File: src/rtl/arb_burst_requester_if.sv
// Purpose: requester-side handshake bundle: upstream beat stream, arbiter req/hold/gnt, registered bus beat, status.
// Latency: none; this file only groups the signals.
// Backpressure: in_ready throttles the upstream source, and gnt paces the beats driven onto the bus.
interface arb_burst_requester_if #(
   parameter int DATA_W = 32,
   parameter int CNT_W  = 4
);
   logic              in_valid;
   logic              in_ready;
   logic [DATA_W-1:0] in_data;
   logic              in_last;
   logic              req;
   logic              hold;
   logic              gnt;
   logic              bus_valid;
   logic [DATA_W-1:0] bus_data;
   logic              bus_last;
   logic [CNT_W-1:0]  fill;
   logic              err_deadlock;

   // Requester (the agent itself).
   modport master (
      input  in_valid, in_data, in_last, gnt,
      output in_ready, req, hold, bus_valid, bus_data, bus_last, fill, err_deadlock
   );

   // Surroundings: stream source, arbiter and bus monitor.
   modport slave (
      output in_valid, in_data, in_last, gnt,
      input  in_ready, req, hold, bus_valid, bus_data, bus_last, fill, err_deadlock
   );
endinterface

File: src/rtl/arb_burst_requester.sv
// Purpose: buffers an upstream packet, then requests the arbiter and streams the packet with hold held until the last beat.
// Latency: a bus beat appears 1 cycle after its granted cycle; req rises the cycle after the last beat of a packet is pushed.
// Backpressure: in_ready = !full and does not depend on a same-cycle pop; a missing gnt stalls the burst with req/hold kept high.
module arb_burst_requester #(
   parameter int DATA_W = 32,
   parameter int DEPTH  = 8,
   parameter int CNT_W  = $clog2(DEPTH) + 1
) (
   input  logic                   clk,
   input  logic                   rst_b,
   arb_burst_requester_if.master  rq
);
   localparam int AW = $clog2(DEPTH);
   localparam logic [CNT_W-1:0] FULL_CNT = CNT_W'(DEPTH);

   typedef enum logic {
      ST_IDLE = 1'b0,
      ST_XFER = 1'b1
   } state_t;

   state_t            state_q, state_d;
   logic [DATA_W:0]   mem_q [DEPTH];
   logic [AW-1:0]     wr_ptr_q, rd_ptr_q;
   logic [CNT_W-1:0]  fill_q, fill_d;
   logic [CNT_W-1:0]  pkt_cnt_q, pkt_cnt_d;
   logic              err_q, err_d;
   logic              bus_valid_q;
   logic [DATA_W-1:0] bus_data_q;
   logic              bus_last_q;

   logic              full;
   logic              push;
   logic              pop;
   logic              req_w;
   logic              hold_w;
   logic [DATA_W:0]   head;
   logic              head_last;

   assign full      = (fill_q == FULL_CNT);
   assign push      = rq.in_valid & ~full;
   assign head      = mem_q[rd_ptr_q];
   assign head_last = head[DATA_W];

   // Request/transfer control: a packet is only requested once it is completely buffered, so a head beat always exists in XFER.
   always_comb begin
      state_d = state_q;
      req_w   = 1'b0;
      hold_w  = 1'b0;
      pop     = 1'b0;
      case (state_q)
         ST_IDLE: begin
            req_w = (pkt_cnt_q != '0);
            pop   = req_w & rq.gnt;
            if (pop && !head_last) begin
               state_d = ST_XFER;
            end
         end
         ST_XFER: begin
            req_w  = 1'b1;
            hold_w = 1'b1;
            pop    = rq.gnt;
            if (pop && head_last) begin
               state_d = ST_IDLE;
            end
         end
         default: state_d = ST_IDLE;
      endcase
   end

   // Occupancy, complete-packet count and sticky deadlock flag for the next cycle.
   always_comb begin
      fill_d    = fill_q;
      pkt_cnt_d = pkt_cnt_q;
      err_d     = err_q | (full & (pkt_cnt_q == '0));
      case ({push, pop})
         2'b10:   fill_d = fill_q + CNT_W'(1);
         2'b01:   fill_d = fill_q - CNT_W'(1);
         default: fill_d = fill_q;
      endcase
      case ({push & rq.in_last, pop & head_last})
         2'b10:   pkt_cnt_d = pkt_cnt_q + CNT_W'(1);
         2'b01:   pkt_cnt_d = pkt_cnt_q - CNT_W'(1);
         default: pkt_cnt_d = pkt_cnt_q;
      endcase
   end

   // Beat storage; contents need no reset because the pointers and fill define validity.
   always_ff @(posedge clk) begin
      if (push) begin
         mem_q[wr_ptr_q] <= {rq.in_last, rq.in_data};
      end
   end

   // Control state, pointers and counters; reset discards every buffered beat.
   always_ff @(posedge clk or negedge rst_b) begin
      if (!rst_b) begin
         state_q   <= ST_IDLE;
         wr_ptr_q  <= '0;
         rd_ptr_q  <= '0;
         fill_q    <= '0;
         pkt_cnt_q <= '0;
         err_q     <= 1'b0;
      end else begin
         state_q   <= state_d;
         fill_q    <= fill_d;
         pkt_cnt_q <= pkt_cnt_d;
         err_q     <= err_d;
         if (push) begin
            wr_ptr_q <= wr_ptr_q + AW'(1);
         end
         if (pop) begin
            rd_ptr_q <= rd_ptr_q + AW'(1);
         end
      end
   end

   // Registered bus beat: valid pulses per pop, payload holds its last value between pops.
   always_ff @(posedge clk or negedge rst_b) begin
      if (!rst_b) begin
         bus_valid_q <= 1'b0;
         bus_data_q  <= '0;
         bus_last_q  <= 1'b0;
      end else begin
         bus_valid_q <= pop;
         if (pop) begin
            bus_data_q <= head[DATA_W-1:0];
            bus_last_q <= head_last;
         end
      end
   end

   assign rq.in_ready     = ~full;
   assign rq.req          = req_w;
   assign rq.hold         = hold_w;
   assign rq.bus_valid    = bus_valid_q;
   assign rq.bus_data     = bus_data_q;
   assign rq.bus_last     = bus_last_q;
   assign rq.fill         = fill_q;
   assign rq.err_deadlock = err_q;

endmodule

File: src/flat_wrapper.sv
// flat-port wrapper written by rule: the top's interface ports become plain ports
module arb_burst_requester_flat 
#(
   parameter int DATA_W = 32,
   parameter int DEPTH  = 8,
   parameter int CNT_W  = $clog2(DEPTH) + 1
)
  (clk, rst_b, rq_in_valid, rq_in_data, rq_in_last, rq_gnt, rq_in_ready, rq_req, rq_hold, rq_bus_valid, rq_bus_data, rq_bus_last, rq_fill, rq_err_deadlock);
  arb_burst_requester_if #(.DATA_W(DATA_W), .CNT_W(CNT_W)) rq_i ();
  input  logic clk;
  input  logic rst_b;
  input wire logic [$bits(rq_i.in_valid)-1:0] rq_in_valid;
  input wire logic [$bits(rq_i.in_data)-1:0] rq_in_data;
  input wire logic [$bits(rq_i.in_last)-1:0] rq_in_last;
  input wire logic [$bits(rq_i.gnt)-1:0] rq_gnt;
  output wire logic [$bits(rq_i.in_ready)-1:0] rq_in_ready;
  output wire logic [$bits(rq_i.req)-1:0] rq_req;
  output wire logic [$bits(rq_i.hold)-1:0] rq_hold;
  output wire logic [$bits(rq_i.bus_valid)-1:0] rq_bus_valid;
  output wire logic [$bits(rq_i.bus_data)-1:0] rq_bus_data;
  output wire logic [$bits(rq_i.bus_last)-1:0] rq_bus_last;
  output wire logic [$bits(rq_i.fill)-1:0] rq_fill;
  output wire logic [$bits(rq_i.err_deadlock)-1:0] rq_err_deadlock;
  assign rq_i.in_valid = rq_in_valid;
  assign rq_i.in_data = rq_in_data;
  assign rq_i.in_last = rq_in_last;
  assign rq_i.gnt = rq_gnt;
  assign rq_in_ready = rq_i.in_ready;
  assign rq_req = rq_i.req;
  assign rq_hold = rq_i.hold;
  assign rq_bus_valid = rq_i.bus_valid;
  assign rq_bus_data = rq_i.bus_data;
  assign rq_bus_last = rq_i.bus_last;
  assign rq_fill = rq_i.fill;
  assign rq_err_deadlock = rq_i.err_deadlock;
  arb_burst_requester #(.DATA_W(DATA_W), .DEPTH(DEPTH), .CNT_W(CNT_W)) u_core (.clk(clk), .rst_b(rst_b), .rq(rq_i));
endmodule
File: config.mk
export PLATFORM = asap7
export DESIGN_NAME = arb_burst_requester_flat
export DESIGN_NICKNAME = d
export VERILOG_FILES = /design/src/rtl/arb_burst_requester_if.sv /design/src/rtl/arb_burst_requester.sv /design/src/flat_wrapper.sv
export SDC_FILE = /design/constraint.sdc
export NUM_CORES = 1
export LEC_CHECK = 0
export BUFFER_PORTS_ARGS = -buffer_cell BUFx2_ASAP7_75t_R
export CORE_AREA = 1 1 25.1 20.5
export CORNER = WC
export DETAILED_ROUTE_END_ITERATION = 10
export DIE_AREA = 0 0 26.1 21.5
export PLACE_DENSITY = 0.75
export RECOVER_POWER = 25
export SYNTH_ARGS = -nofsm -noshare
export SYNTH_HDL_FRONTEND = slang
export SYNTH_SLANG_ARGS = --single-unit
File: constraint.sdc
# times in ps, capacitances in fF
create_clock -name clk -period 570 [get_ports clk]
set_clock_uncertainty 5 [all_clocks]
set_input_delay 28.5 -clock clk [delete_from_list [all_inputs] [get_ports clk]]
set_output_delay 28.5 -clock clk [all_outputs]
set_load 1 [all_outputs]
After elaboration in Yosys (flattened, before gate mapping)
Memories as Yosys holds them, arrays and structs flattened. Index checks and enable logic that the tools add are counted.

Bits in registers: 50. Memory bits (writable): 264. Memories: 1. Word-level logic and storage cells: 46. Input port bits: 37.

Eq/ne operators: 5. Bitwise operators: 8. Reduce and logical (&&, ||, !) cells: 7. Multiplexer cells: 10. Add/sub/neg operators: 6.

Memories: u_core.mem_q (depth 8, bits a word 33, read ports 1, clocked after memory_dff 0, write ports 1, RTL line arb_burst_requester.sv:22) `logic [DATA_W:0] mem_q [DEPTH];`.

Operator list (number): one-hot mux 4 bit (2 select lines) (2); adder 4 x 1 -> 4 bit (second input constant) (2); subtractor 4 x 1 -> 4 bit (second input constant) (2); adder 3 x 1 -> 3 bit (second input constant) (2); one-hot mux 1 bit (2 select lines) (3); bitwise AND 1 bit (5); two-way mux 1 bit (5); equality test 2 x 1 -> 1 bit (second input constant) (2); equality test 2 bit (second input constant) (2); equality test 4 bit (second input constant) (1); logical NOT 4 bit (1); nonzero test 2 bit (2); nonzero test 4 bit (1); logical AND 1 bit (2); inverter 1 bit (2); logical NOT 1 bit (1); bitwise OR 1 bit (1).

Depth between registers and ports, before layout
Gate-level depths: netlist of run 1.

Depth after elaboration: 6. Mapped depth: 11. Mapped depth without buffers: 9.

Worst setup path before layout of run 1
OpenSTA, ideal clock, no wires.

Kind: reg-to-reg. From: register u_core.rd_ptr_q[0]. To: register u_core.pkt_cnt_q[1]. Required time: 554.1 ps. Setup slack: -2.8 ps. Period minus slack after synthesis: 572.8 ps. Cell stages (with the launch flop): 12. Arrival time: 556.9 ps. Cells stage by stage: DFFASRHQNx1 -> BUFx3 -> INVx1 -> AO21x1 -> OAI22x1 -> OA211x2 -> BUFx6f -> FAx1 -> AND3x1 -> OAI21x1 -> OA211x2 -> BUFx3.

Longest elaborated chain between the ends: 4. Elaborated cells on any way between the ends: 6. Classes of those cells: eq/ne (2); mux (1); bitwise (1); reduce/logical (1); memory (1).

RTL lines: from (decl) (RTL line arb_burst_requester.sv:23) `logic [AW-1:0] wr_ptr_q, rd_ptr_q;`; from (signal assigned) (RTL line arb_burst_requester.sv:112) `rd_ptr_q <= rd_ptr_q + AW'(1);`; memory read (8 x 33 bit) (*); bitwise AND 1 bit (*) (RTL line arb_burst_requester.sv:80) `case ({push & rq.in_last, pop & head_last})`; equality test 2 x 1 -> 1 bit or equality test 2 bit (tied branches) (RTL line arb_burst_requester.sv:80); one-hot mux 4 bit (2 select lines) or nonzero test 2 bit (tied branches); to (signal assigned) (RTL line arb_burst_requester.sv:106) `pkt_cnt_q <= pkt_cnt_d;`; to (decl) (RTL line arb_burst_requester.sv:25) `logic [CNT_W-1:0] pkt_cnt_q, pkt_cnt_d;`.

Every way passes the cells marked *; elsewhere a longest branch is shown, timed or not. A chain may end at the register's enable or synchronous reset.

Final worst setup path of run 1
From: register u_core.rd_ptr_q[0]. To: register u_core.bus_data_q[24] (netlist: u_core.rq.bus_data[24]).

Longest elaborated chain between the ends: 1.

RTL lines: memory read (8 x 33 bit); to (signal assigned) (RTL line arb_burst_requester.sv:126) `bus_data_q <= head[DATA_W-1:0];`; to (decl) (RTL line arb_burst_requester.sv:28) `logic [DATA_W-1:0] bus_data_q;`.

Every way passes these cells.

==> results of run 1 <==
-- routing by layer --
metal / global-route usage / vias up / wire length [um]
M1: - / 5566 / -
M3: 0.172 / 624 / 1890
M7: 0 / - / 0
M5: 0.0120 / 0 / 91
M4: 0.0163 / 89 / 342
M6: 0 / 0 / 0
M2: 0.210 / 7562 / 1630
-- kinds of logic after synthesis --
| group | synth area share |
|---|---|
| DFF | 0.465 |
| buffers and inverters | 0.0868 |
| AOI/OAI and AO/OA | 0.212 |
| and+or+nand+nor | 0.224 |
| xor gates and xnor gates | 0.00940 |
| other | 0.000212 |
| adders and majority gates | 0.00297 |
-- cell usage after synthesis, drive strengths merged, types with 5 or more instances --
library cell,number
AO21,306
NOR2,269
DFFHQN,264
INV,184
NAND2,135
OA211,130
BUF,118
OR3,65
DFFASRHQN,50
AND3,39
XNOR2,12
AND2,9
AND4,5
-- worst reg2reg max path, stage delays in order (launching register included) --
cell         delay, ps
DFFASRHQNx1        123
BUFx10              75
BUFx10              75
NAND2x1            101
OA211x2             47
OR3x1               27
AND3x1              36
AO21x1              24
-- per-stage QoR --
stage	hold slack (ps)	utilization	area, um^2
after global placement	46.2	0.460	212
after detailed placement	47.1	0.460	212
final	1.18	0.498	230
after floorplan	-4.75	-	208
after CTS	0.0485	0.498	229
after global routing	0.353	0.498	230
-- final cells by class --
cell class                 instances  area share
sequential                       314       0.418
multi-input combinational        991       0.403
timing repair buffer             243      0.0813
inverter                         184      0.0356
clock buffer                      29      0.0323
tap                              142      0.0180
tie                               50     0.00953
clock inverter                     3     0.00273
-- worst min path at each step --
stage | depth (start not counted) | slack [ps] | from | endpoint
after floorplan | 0 | -5 | rst_b | u_core.pkt_cnt_q[0]
after global placement | 2 | 46 | rq_gnt | u_core.state_q
after detailed placement | 2 | 47 | rq_gnt | u_core.state_q
after CTS | 4 | 0.05 | rq_in_data[17] | u_core.mem_q[6][17]
after global routing | 4 | 0.4 | rq_in_data[17] | u_core.mem_q[6][17]
final | 4 | 1 | rq_in_data[3] | u_core.mem_q[3][3]
-- state kept, by name, indices dropped and copies added, names as in the netlist --
register and count:
u_core.rd_ptr_q 3, u_core.rq.bus_last 1, u_core.pkt_cnt_q 4, u_core.rq.err_deadlock 1, u_core.rq.fill 4, u_core.rq.bus_valid 1
u_core.mem_q 264, u_core.wr_ptr_q 3, u_core.rq.bus_data 32, u_core.state_q 1
-- timing repair --
item	4_1_cts	5_1_grt
hold buffers	123	2
endpoints found under the hold margin	300	3
setup endpoints to repair	13	17
setup buffers	0	3
pin swaps	0	1
-- report_power, final --
group          internal [W]  total (W)  switching (W)
registers           0.00101    0.00120       0.000191
logic              0.000714    0.00128       0.000561
clock network      0.000216   0.000396       0.000180
-- cells in the final DEF (no fill, tap or decap), types with 6 or more instances in the layout --
cell type,Yosys,final
AND2x2,9,9
AND3x1,39,39
AO21x1,306,306
BUFx16f,0,16
BUFx2,87,227
BUFx3,19,6
DFFASRHQNx1,50,50
DFFHQNx1,264,264
INVx1,182,180
NAND2x1,135,135
NOR2x1,269,269
OA211x2,130,130
OR3x1,65,65
TIEHIx1,1,50
XNOR2x2,11,11
==> run summary, run 1 <==
clock buffer depth = 3
Synth area leader = DFFHQNx1
GR Util All Layers = 0.0844
clock latency on the worst-skew pair = 128 ps
routed length per instance = 2.02 um
pwr dens = 12,500 nW/um^2
Vias = 13,800
Largest stage delay, worst path = 123 ps
I/O pin count = 79
clk slew on worst S/H paths = 26 ps
largest net degree at the start of global routing = 107
quantity of I/O buffers inserted on ports = 78
placed wire-length estimate = 2310 um
fill count = 2,290
PnR worst setup slack = 18.0 ps
Antenna Cells = 0
Max rail drop VDD = 3.84 mV
critical path endpoint category = register
DR pass1 iterations = 6
CP Launch Type = register
global-route wire length before repair = 6250 um
Tmin final = 552 ps
crit path launch = u_core.rd_ptr_q[0]
CTS tree = built
fin crit share = 0.968
outcome = complete, no violations
post-synthesis instance total = 1,608
Initial Utilization = 0.448
Critical Path End = u_core.rq.bus_data[24]
crit-path cells = BUFx10, BUFx10, NAND2x1, OA211x2, OR3x1, AND3x1, AO21x1
detailed-route vias per instance = 7.08
clk root buf = BUFx8
Ys Warns = 1
TNS Setup = 0 ps
Pleak = 2360 nW
Buffers & Inverters on Critical Path = 2
CP Data Arrival Time = 635 ps
crit-path max FO = 106
CP required = 653 ps
Chip Height = 21.5 um
Critical Path Most Common Cell = BUFx10
count of different cell masters after synthesis = 31
final hold viol count = 0
fraction of layout cells with a size suffix above 1 = 0.241
R2R Path End = u_core.rq.bus_data[24]
syn_area_per_cell = 0.128 um^2
cts bufs inserted = 19
worst-margin pin slew = 263 ps
setup-violating endpoint count in the final report = 0
vias in the first global route = 12,400
Max Slew Vio Count = 0
Slowest-stage cell, CP = DFFASRHQNx1
Worst Hold Class = in -> reg
register-to-register setup slack = 18 ps
mapped cell area = 206 um^2
ranking of synthesized cells by area = DFFHQNx1, AO21x1, NOR2x1
num rows = 71
register area share after synthesis = 0.465
Power Total = 0.00287 W
Max Cap Viol = 0
Post-synth ARST share = 0.159
# clock sinks = 314
Most used DFF post-synth = DFFHQNx1
critical path depth = 7
grt total ovfl = 0
Crit Path Category = reg -> reg
Slew headroom = 0.178
total routed wirelength = 3950 um
Cell Count, Final, Fillers Out = 1,956
synthesis-to-layout area growth = 11.3%
Worst Reg-to-Reg Cells = 7
Die Footprint = 561 um^2
number of remaining DRC errors = 0
area taken by multi-input logic gates = 92.5 um^2
placed cell count = 1,796
ANT nets after route = 0
CP top delay family = buffers and inverters
Max H-tree Level = 1
Die Span X = 26.1 um
CORE AREA = 461 um^2
Synth top area share = 0.373
Critical R2R Launch = u_core.rd_ptr_q[0]
routability cong. = 0.538
Final nets = 1,843
#FFs+latches synth = 314
DRT iter0 DRCs = 331
Setup WS pre-CTS = -15.4 ps
RSZ-0062 raised after global routing = false
storage element area = 95.9 um^2
max frequency = 1810 MHz
No activity file was read; power rests on OpenSTA's default activity.
==> inputs of run 2 (changes only) <==
--- a/config.mk
+++ b/config.mk
@@ -10,7 +10,7 @@
 export CORNER = WC
 export DETAILED_ROUTE_END_ITERATION = 10
 export DIE_AREA = 0 0 26.1 21.5
-export PLACE_DENSITY = 0.75
+export PLACE_DENSITY = 0.64
 export RECOVER_POWER = 25
 export SYNTH_ARGS = -nofsm -noshare
 export SYNTH_HDL_FRONTEND = slang
==> run summary, run 2 (synthesized netlist as in run 1, its figures left out) <==
detailed-route vias per instance = 7.02
CTS tree = built
Largest register FFs = 264
Max Cap Viol = 0
Final nets = 1,854
final hold viol count = 0
Worst Hold Class = in -> reg
power share of the combinational group = 0.444
I/O pin count = 79
Antenna Cells = 0
Most flops, register = u_core.mem_q
DR pass1 iterations = 4
Clock Power Share = 0.140
Max rail drop VDD = 5.06 mV
Max Slew Vio Count = 0
cts bufs inserted = 18
largest net degree at the start of global routing = 74
internal power = 0.00194 W
clk slew on worst S/H paths = 24 ps
register-to-register setup slack = 20 ps
fill count = 2,392
CP Data Arrival Time = 641 ps
quantity of I/O buffers inserted on ports = 78
hold path startpoint = rq_in_data[3]
clock latency on the worst-skew pair = 130 ps
Die Span X = 26.1 um
leading cell type in the layout, fill and taps excluded = AO21x1
fin crit share = 0.966
placed cell count = 1,797
num rows = 71
fraction of layout cells with a size suffix above 1 = 0.246
commonest cells after routing, fill and taps aside = AO21x1, NOR2x1, DFFHQNx1
P_sw = 0.000938 W
synthesis-to-layout area growth = 11.9%
critical path endpoint category = register
placed wire-length estimate = 2340 um
worst-margin pin slew = 300 ps
global-route wire length before repair = 6350 um
pwr dens = 12,500 nW/um^2
hold endpoint = u_core.mem_q[6][3]
area taken by multi-input logic gates = 92.5 um^2
routed length per instance = 2.06 um
max frequency = 1820 MHz
Initial Utilization = 0.448
CP required = 661 ps
CORE AREA = 461 um^2
outcome = complete, no violations
setup-violating endpoint count in the final report = 0
Post-CTS Setup Bufs = 0
Worst Reg-to-Reg Cells = 8
vias in the first global route = 12,400
Die Footprint = 561 um^2
Placed Area = 212 um^2
TNS Setup = 0 ps
storage element area = 95.9 um^2
Crit Path Category = reg -> reg
CP Launch Type = register
routability cong. = 0.549
Chip Height = 21.5 um
Max H-tree Level = 1
Tmin final = 550 ps
hold depth = 4
total routed wirelength = 4060 um
Slew headroom = 0.0626
GR Util All Layers = 0.0866
Pleak = 2370 nW
R2R Path End = u_core.pkt_cnt_q[1]
clk root buf = BUFx8
RSZ-0062 raised after global routing = false
DRT iter0 DRCs = 349
Cell Count, Final, Fillers Out = 1,968
PnR worst setup slack = 19.5 ps
Vias = 13,800
Seq pwr share = 0.416
clock buffer depth = 3
post-route cell area = 231 um^2
grt total ovfl = 0
Setup WS pre-CTS = 10.5 ps
ANT nets after route = 0
Critical R2R Launch = u_core.rd_ptr_q[0]
Net Sw Frac = 0.326
crit-path max FO = 8
number of remaining DRC errors = 0
# clock sinks = 314
==> run 2: changes by cell type in the layout (fill, tap and decap cells not counted), sizes merged <==
cell | previous run | this run
BUF | 272 | 281
CKINVDC | 1 | 3
INV | 186 | 187
==> run 2: power by group through the flow <==
stage	combinational [W]	sequential (W)	clock (W)
final	0.00128	0.00120	0.000403
after global routing	0.00135	0.00121	0.000422
after CTS	0.00128	0.00120	0.000408
after detailed placement	0.00123	0.00121	0
after global placement	0.00122	0.00121	0
after floorplan	0.00111	0.00120	0
==> run 2: metrics by stage <==
step           hold slack (ps)  total power (W)   util
2_1_floorplan            -4.75          0.00230      -
3_3_place_gp              46.7          0.00244  0.461
3_5_place_dp              47.3          0.00245  0.461
4_1_cts                  0.392          0.00289  0.501
5_1_grt                   2.28          0.00299  0.501
6_report                  4.76          0.00288  0.501
==> run 2: timing repair <==
| item | 4_1_cts | 5_1_grt |
|---|---|---|
| endpoints found under the hold margin | 303 | 0 |
| hold buffers | 139 | 0 |
| endpoints found under the setup margin | 0 | 3 |
==> run 2: critical path: stages (launching register included) <==
cell and delay, ps:
DFFASRHQNx1 124, INVx1 57, AO21x1 44, OAI22x1 30, OA211x2 65, FAx1 93
AND3x1 45, OAI21x1 16, OA211x2 41
==> run 2: per-layer routing <==
layer	track usage	routed length, um	vias to the layer above
M1	-	-	5589
M2	0.218	1780	7606
M3	0.176	1930	532
M4	0.0137	258	83
M5	0.0131	90	0
M6	0	0	0
M7	0	0	-
==> run 2: final cells by class <==
cell class / instances / area share
flip-flops and latches: 314 / 0.416
inverters: 184 / 0.0352
clock inverters: 6 / 0.00550
clock buffers: 26 / 0.0315
well taps: 142 / 0.0179
multi-input cells: 991 / 0.401
repair buffers: 255 / 0.0841
tie cells: 50 / 0.00948
==> run 2: worst max-delay path by stage <==
stage                              startpoint                  end  cells past startpoint
after global placement    u_core.pkt_cnt_q[2]  u_core.pkt_cnt_q[0]                      7
after global routing       u_core.rd_ptr_q[0]  u_core.pkt_cnt_q[1]                      8
after floorplan            u_core.rd_ptr_q[0]  u_core.pkt_cnt_q[1]                     11
after detailed placement  u_core.pkt_cnt_q[2]  u_core.pkt_cnt_q[3]                      7
after CTS                 u_core.pkt_cnt_q[2]  u_core.pkt_cnt_q[0]                      7
final                      u_core.rd_ptr_q[0]  u_core.pkt_cnt_q[1]                      8
==> inputs of run 3 (changes only) <==
--- a/config.mk
+++ b/config.mk
@@ -8,9 +8,10 @@
 export BUFFER_PORTS_ARGS = -buffer_cell BUFx2_ASAP7_75t_R
 export CORE_AREA = 1 1 25.1 20.5
 export CORNER = WC
+export CTS_CLUSTER_SIZE = 20
 export DETAILED_ROUTE_END_ITERATION = 10
 export DIE_AREA = 0 0 26.1 21.5
-export PLACE_DENSITY = 0.64
+export PLACE_DENSITY = 0.75
 export RECOVER_POWER = 25
 export SYNTH_ARGS = -nofsm -noshare
 export SYNTH_HDL_FRONTEND = slang
==> run summary, run 3 (synthesized netlist as in run 1, its figures left out) <==
leading cell type in the layout, fill and taps excluded = AO21x1
Slew headroom = 0.182
total routed wirelength = 3970 um
WL M4 = 334 um
cts bufs inserted = 20
Most flops, register = u_core.mem_q
Worst Reg-to-Reg Cells = 7
synthesis-to-layout area growth = 11.2%
DRT iter0 DRCs = 381
Die Footprint = 561 um^2
CP required = 654 ps
Final nets = 1,846
Die Span X = 26.1 um
quantity of I/O buffers inserted on ports = 78
Max Slew Vio Count = 0
crit-path max FO = 106
Max rail drop VDD = 4.06 mV
worst-margin pin slew = 262 ps
routed length per instance = 2.02 um
grt total ovfl = 0
CP Data Arrival Time = 644 ps
final hold viol count = 0
clk slew on worst S/H paths = 23 ps
Crit Path Category = reg -> reg
TNS Setup = 0 ps
Max H-tree Level = 1
CTS tree = built
num rows = 71
hold path startpoint = rq_in_data[1]
fin crit share = 0.983
setup-violating endpoint count in the final report = 0
Antenna Cells = 0
CP Launch Type = register
detailed-route vias per instance = 7.09
R2R Path End = u_core.rq.bus_data[24]
routed wl M3 = 1910 um
hold depth = 4
GR Util All Layers = 0.0843
critical path depth = 7
hold endpoint = u_core.mem_q[0][1]
clock latency on the worst-skew pair = 126 ps
Slowest-stage cell, CP = DFFASRHQNx1
largest net degree at the start of global routing = 107
placed wire-length estimate = 2310 um
Pleak = 2360 nW
pwr dens = 12,500 nW/um^2
routability cong. = 0.538
Chip Height = 21.5 um
clock buffer depth = 3
Max Cap Viol = 0
Tmin final = 560 ps
DRT M2 WL = 1640 um
Vias = 13,900
vias in the first global route = 12,400
global-route wire length before repair = 6260 um
I/O pin count = 79
Largest stage delay, worst path = 120 ps
DR pass1 iterations = 4
ANT nets after route = 0
RSZ-0062 raised after global routing = true
# clock sinks = 314
CP top delay family = buffers and inverters
Worst Hold Class = in -> reg
Critical R2R Launch = u_core.rd_ptr_q[0]
Power Total = 0.00286 W
clk root buf = BUFx8
critical path endpoint category = register
fraction of layout cells with a size suffix above 1 = 0.244
Largest register FFs = 264
commonest cells after routing, fill and taps aside = AO21x1, NOR2x1, DFFHQNx1
outcome = complete, no violations
crit-path cells = BUFx8, BUFx10, NAND2x1, OA211x2, OR3x1, AND3x1, AO21x1
max frequency = 1790 MHz
register-to-register setup slack = 10 ps
Initial Utilization = 0.448
number of remaining DRC errors = 0
CORE AREA = 461 um^2
Buffers & Inverters on Critical Path = 2
## run 3: cell types whose count changed in the layout (fill, tap and decap cells not counted), sizes merged
cell / change
INV: -3
BUF: -2
CKINVDC: -2
## run 3: final cells by class
cell class | instances | area, um^2
Fill cell | 2291 | 231
Sequential cell | 314 | 95.9
Multi-Input combinational cell | 991 | 92.5
Timing Repair Buffer | 245 | 18.8
Inverter | 184 | 8.16
Clock buffer | 34 | 7.42
Tap cell | 142 | 4.14
Tie cell | 50 | 2.19
Clock inverter | 1 | 0.408
## run 3: worst max-delay path by stage
stage	startpoint	to	slack (ps)
final	u_core.rd_ptr_q[0]	u_core.rq.bus_data[24]	10
after global routing	u_core.rd_ptr_q[0]	u_core.rq.bus_data[18]	-3
after CTS	u_core.rd_ptr_q[0]	u_core.rq.bus_data[13]	9
after floorplan	u_core.rd_ptr_q[0]	u_core.pkt_cnt_q[1]	3
after global placement	u_core.rd_ptr_q[0]	u_core.rq.bus_data[13]	-12
after detailed placement	u_core.rd_ptr_q[0]	u_core.rq.bus_data[13]	-15
## run 3: metrics by stage
stage,cell area [um^2],hold slack [ps],utilization,instances,setup WS [ps]
3_5_place_dp,212,47.1,0.460,1796,-15.4
5_1_grt,230,0.736,0.498,1961,-3.04
6_report,230,1.64,0.498,1961,9.83
2_1_floorplan,208,-4.75,-,1657,2.82
3_3_place_gp,212,46.2,0.460,1796,-12.3
4_1_cts,229,0.156,0.498,1958,9.14
## run 3: routing by layer
layer	up-vias	track usage
M4	89	0.0141
M1	5574	-
M3	648	0.172
M5	2	0.0112
M2	7600	0.211
M6	0	0
M7	-	0
## run 3: tightest hold or removal path, stage by stage
cell and delay (ps):
BUFx2 23, BUFx2 27, BUFx2 38, AO21x1 36
## run 3: where the power goes
part	total, W	internal, W	switching, W
Clock	0.000386	0.000208	0.000178
Combinational	0.00128	0.000713	0.000562
Sequential	0.00120	0.00101	0.000191
## run 3: timing repair
action / CTS / global route
hold buffers: 127 / 1
setup endpoints to repair: 13 / 17
setup buffers: 0 / 2
hold endpoints to repair: 300 / 3
cloned: 0 / 0
pin swaps: 0 / 1
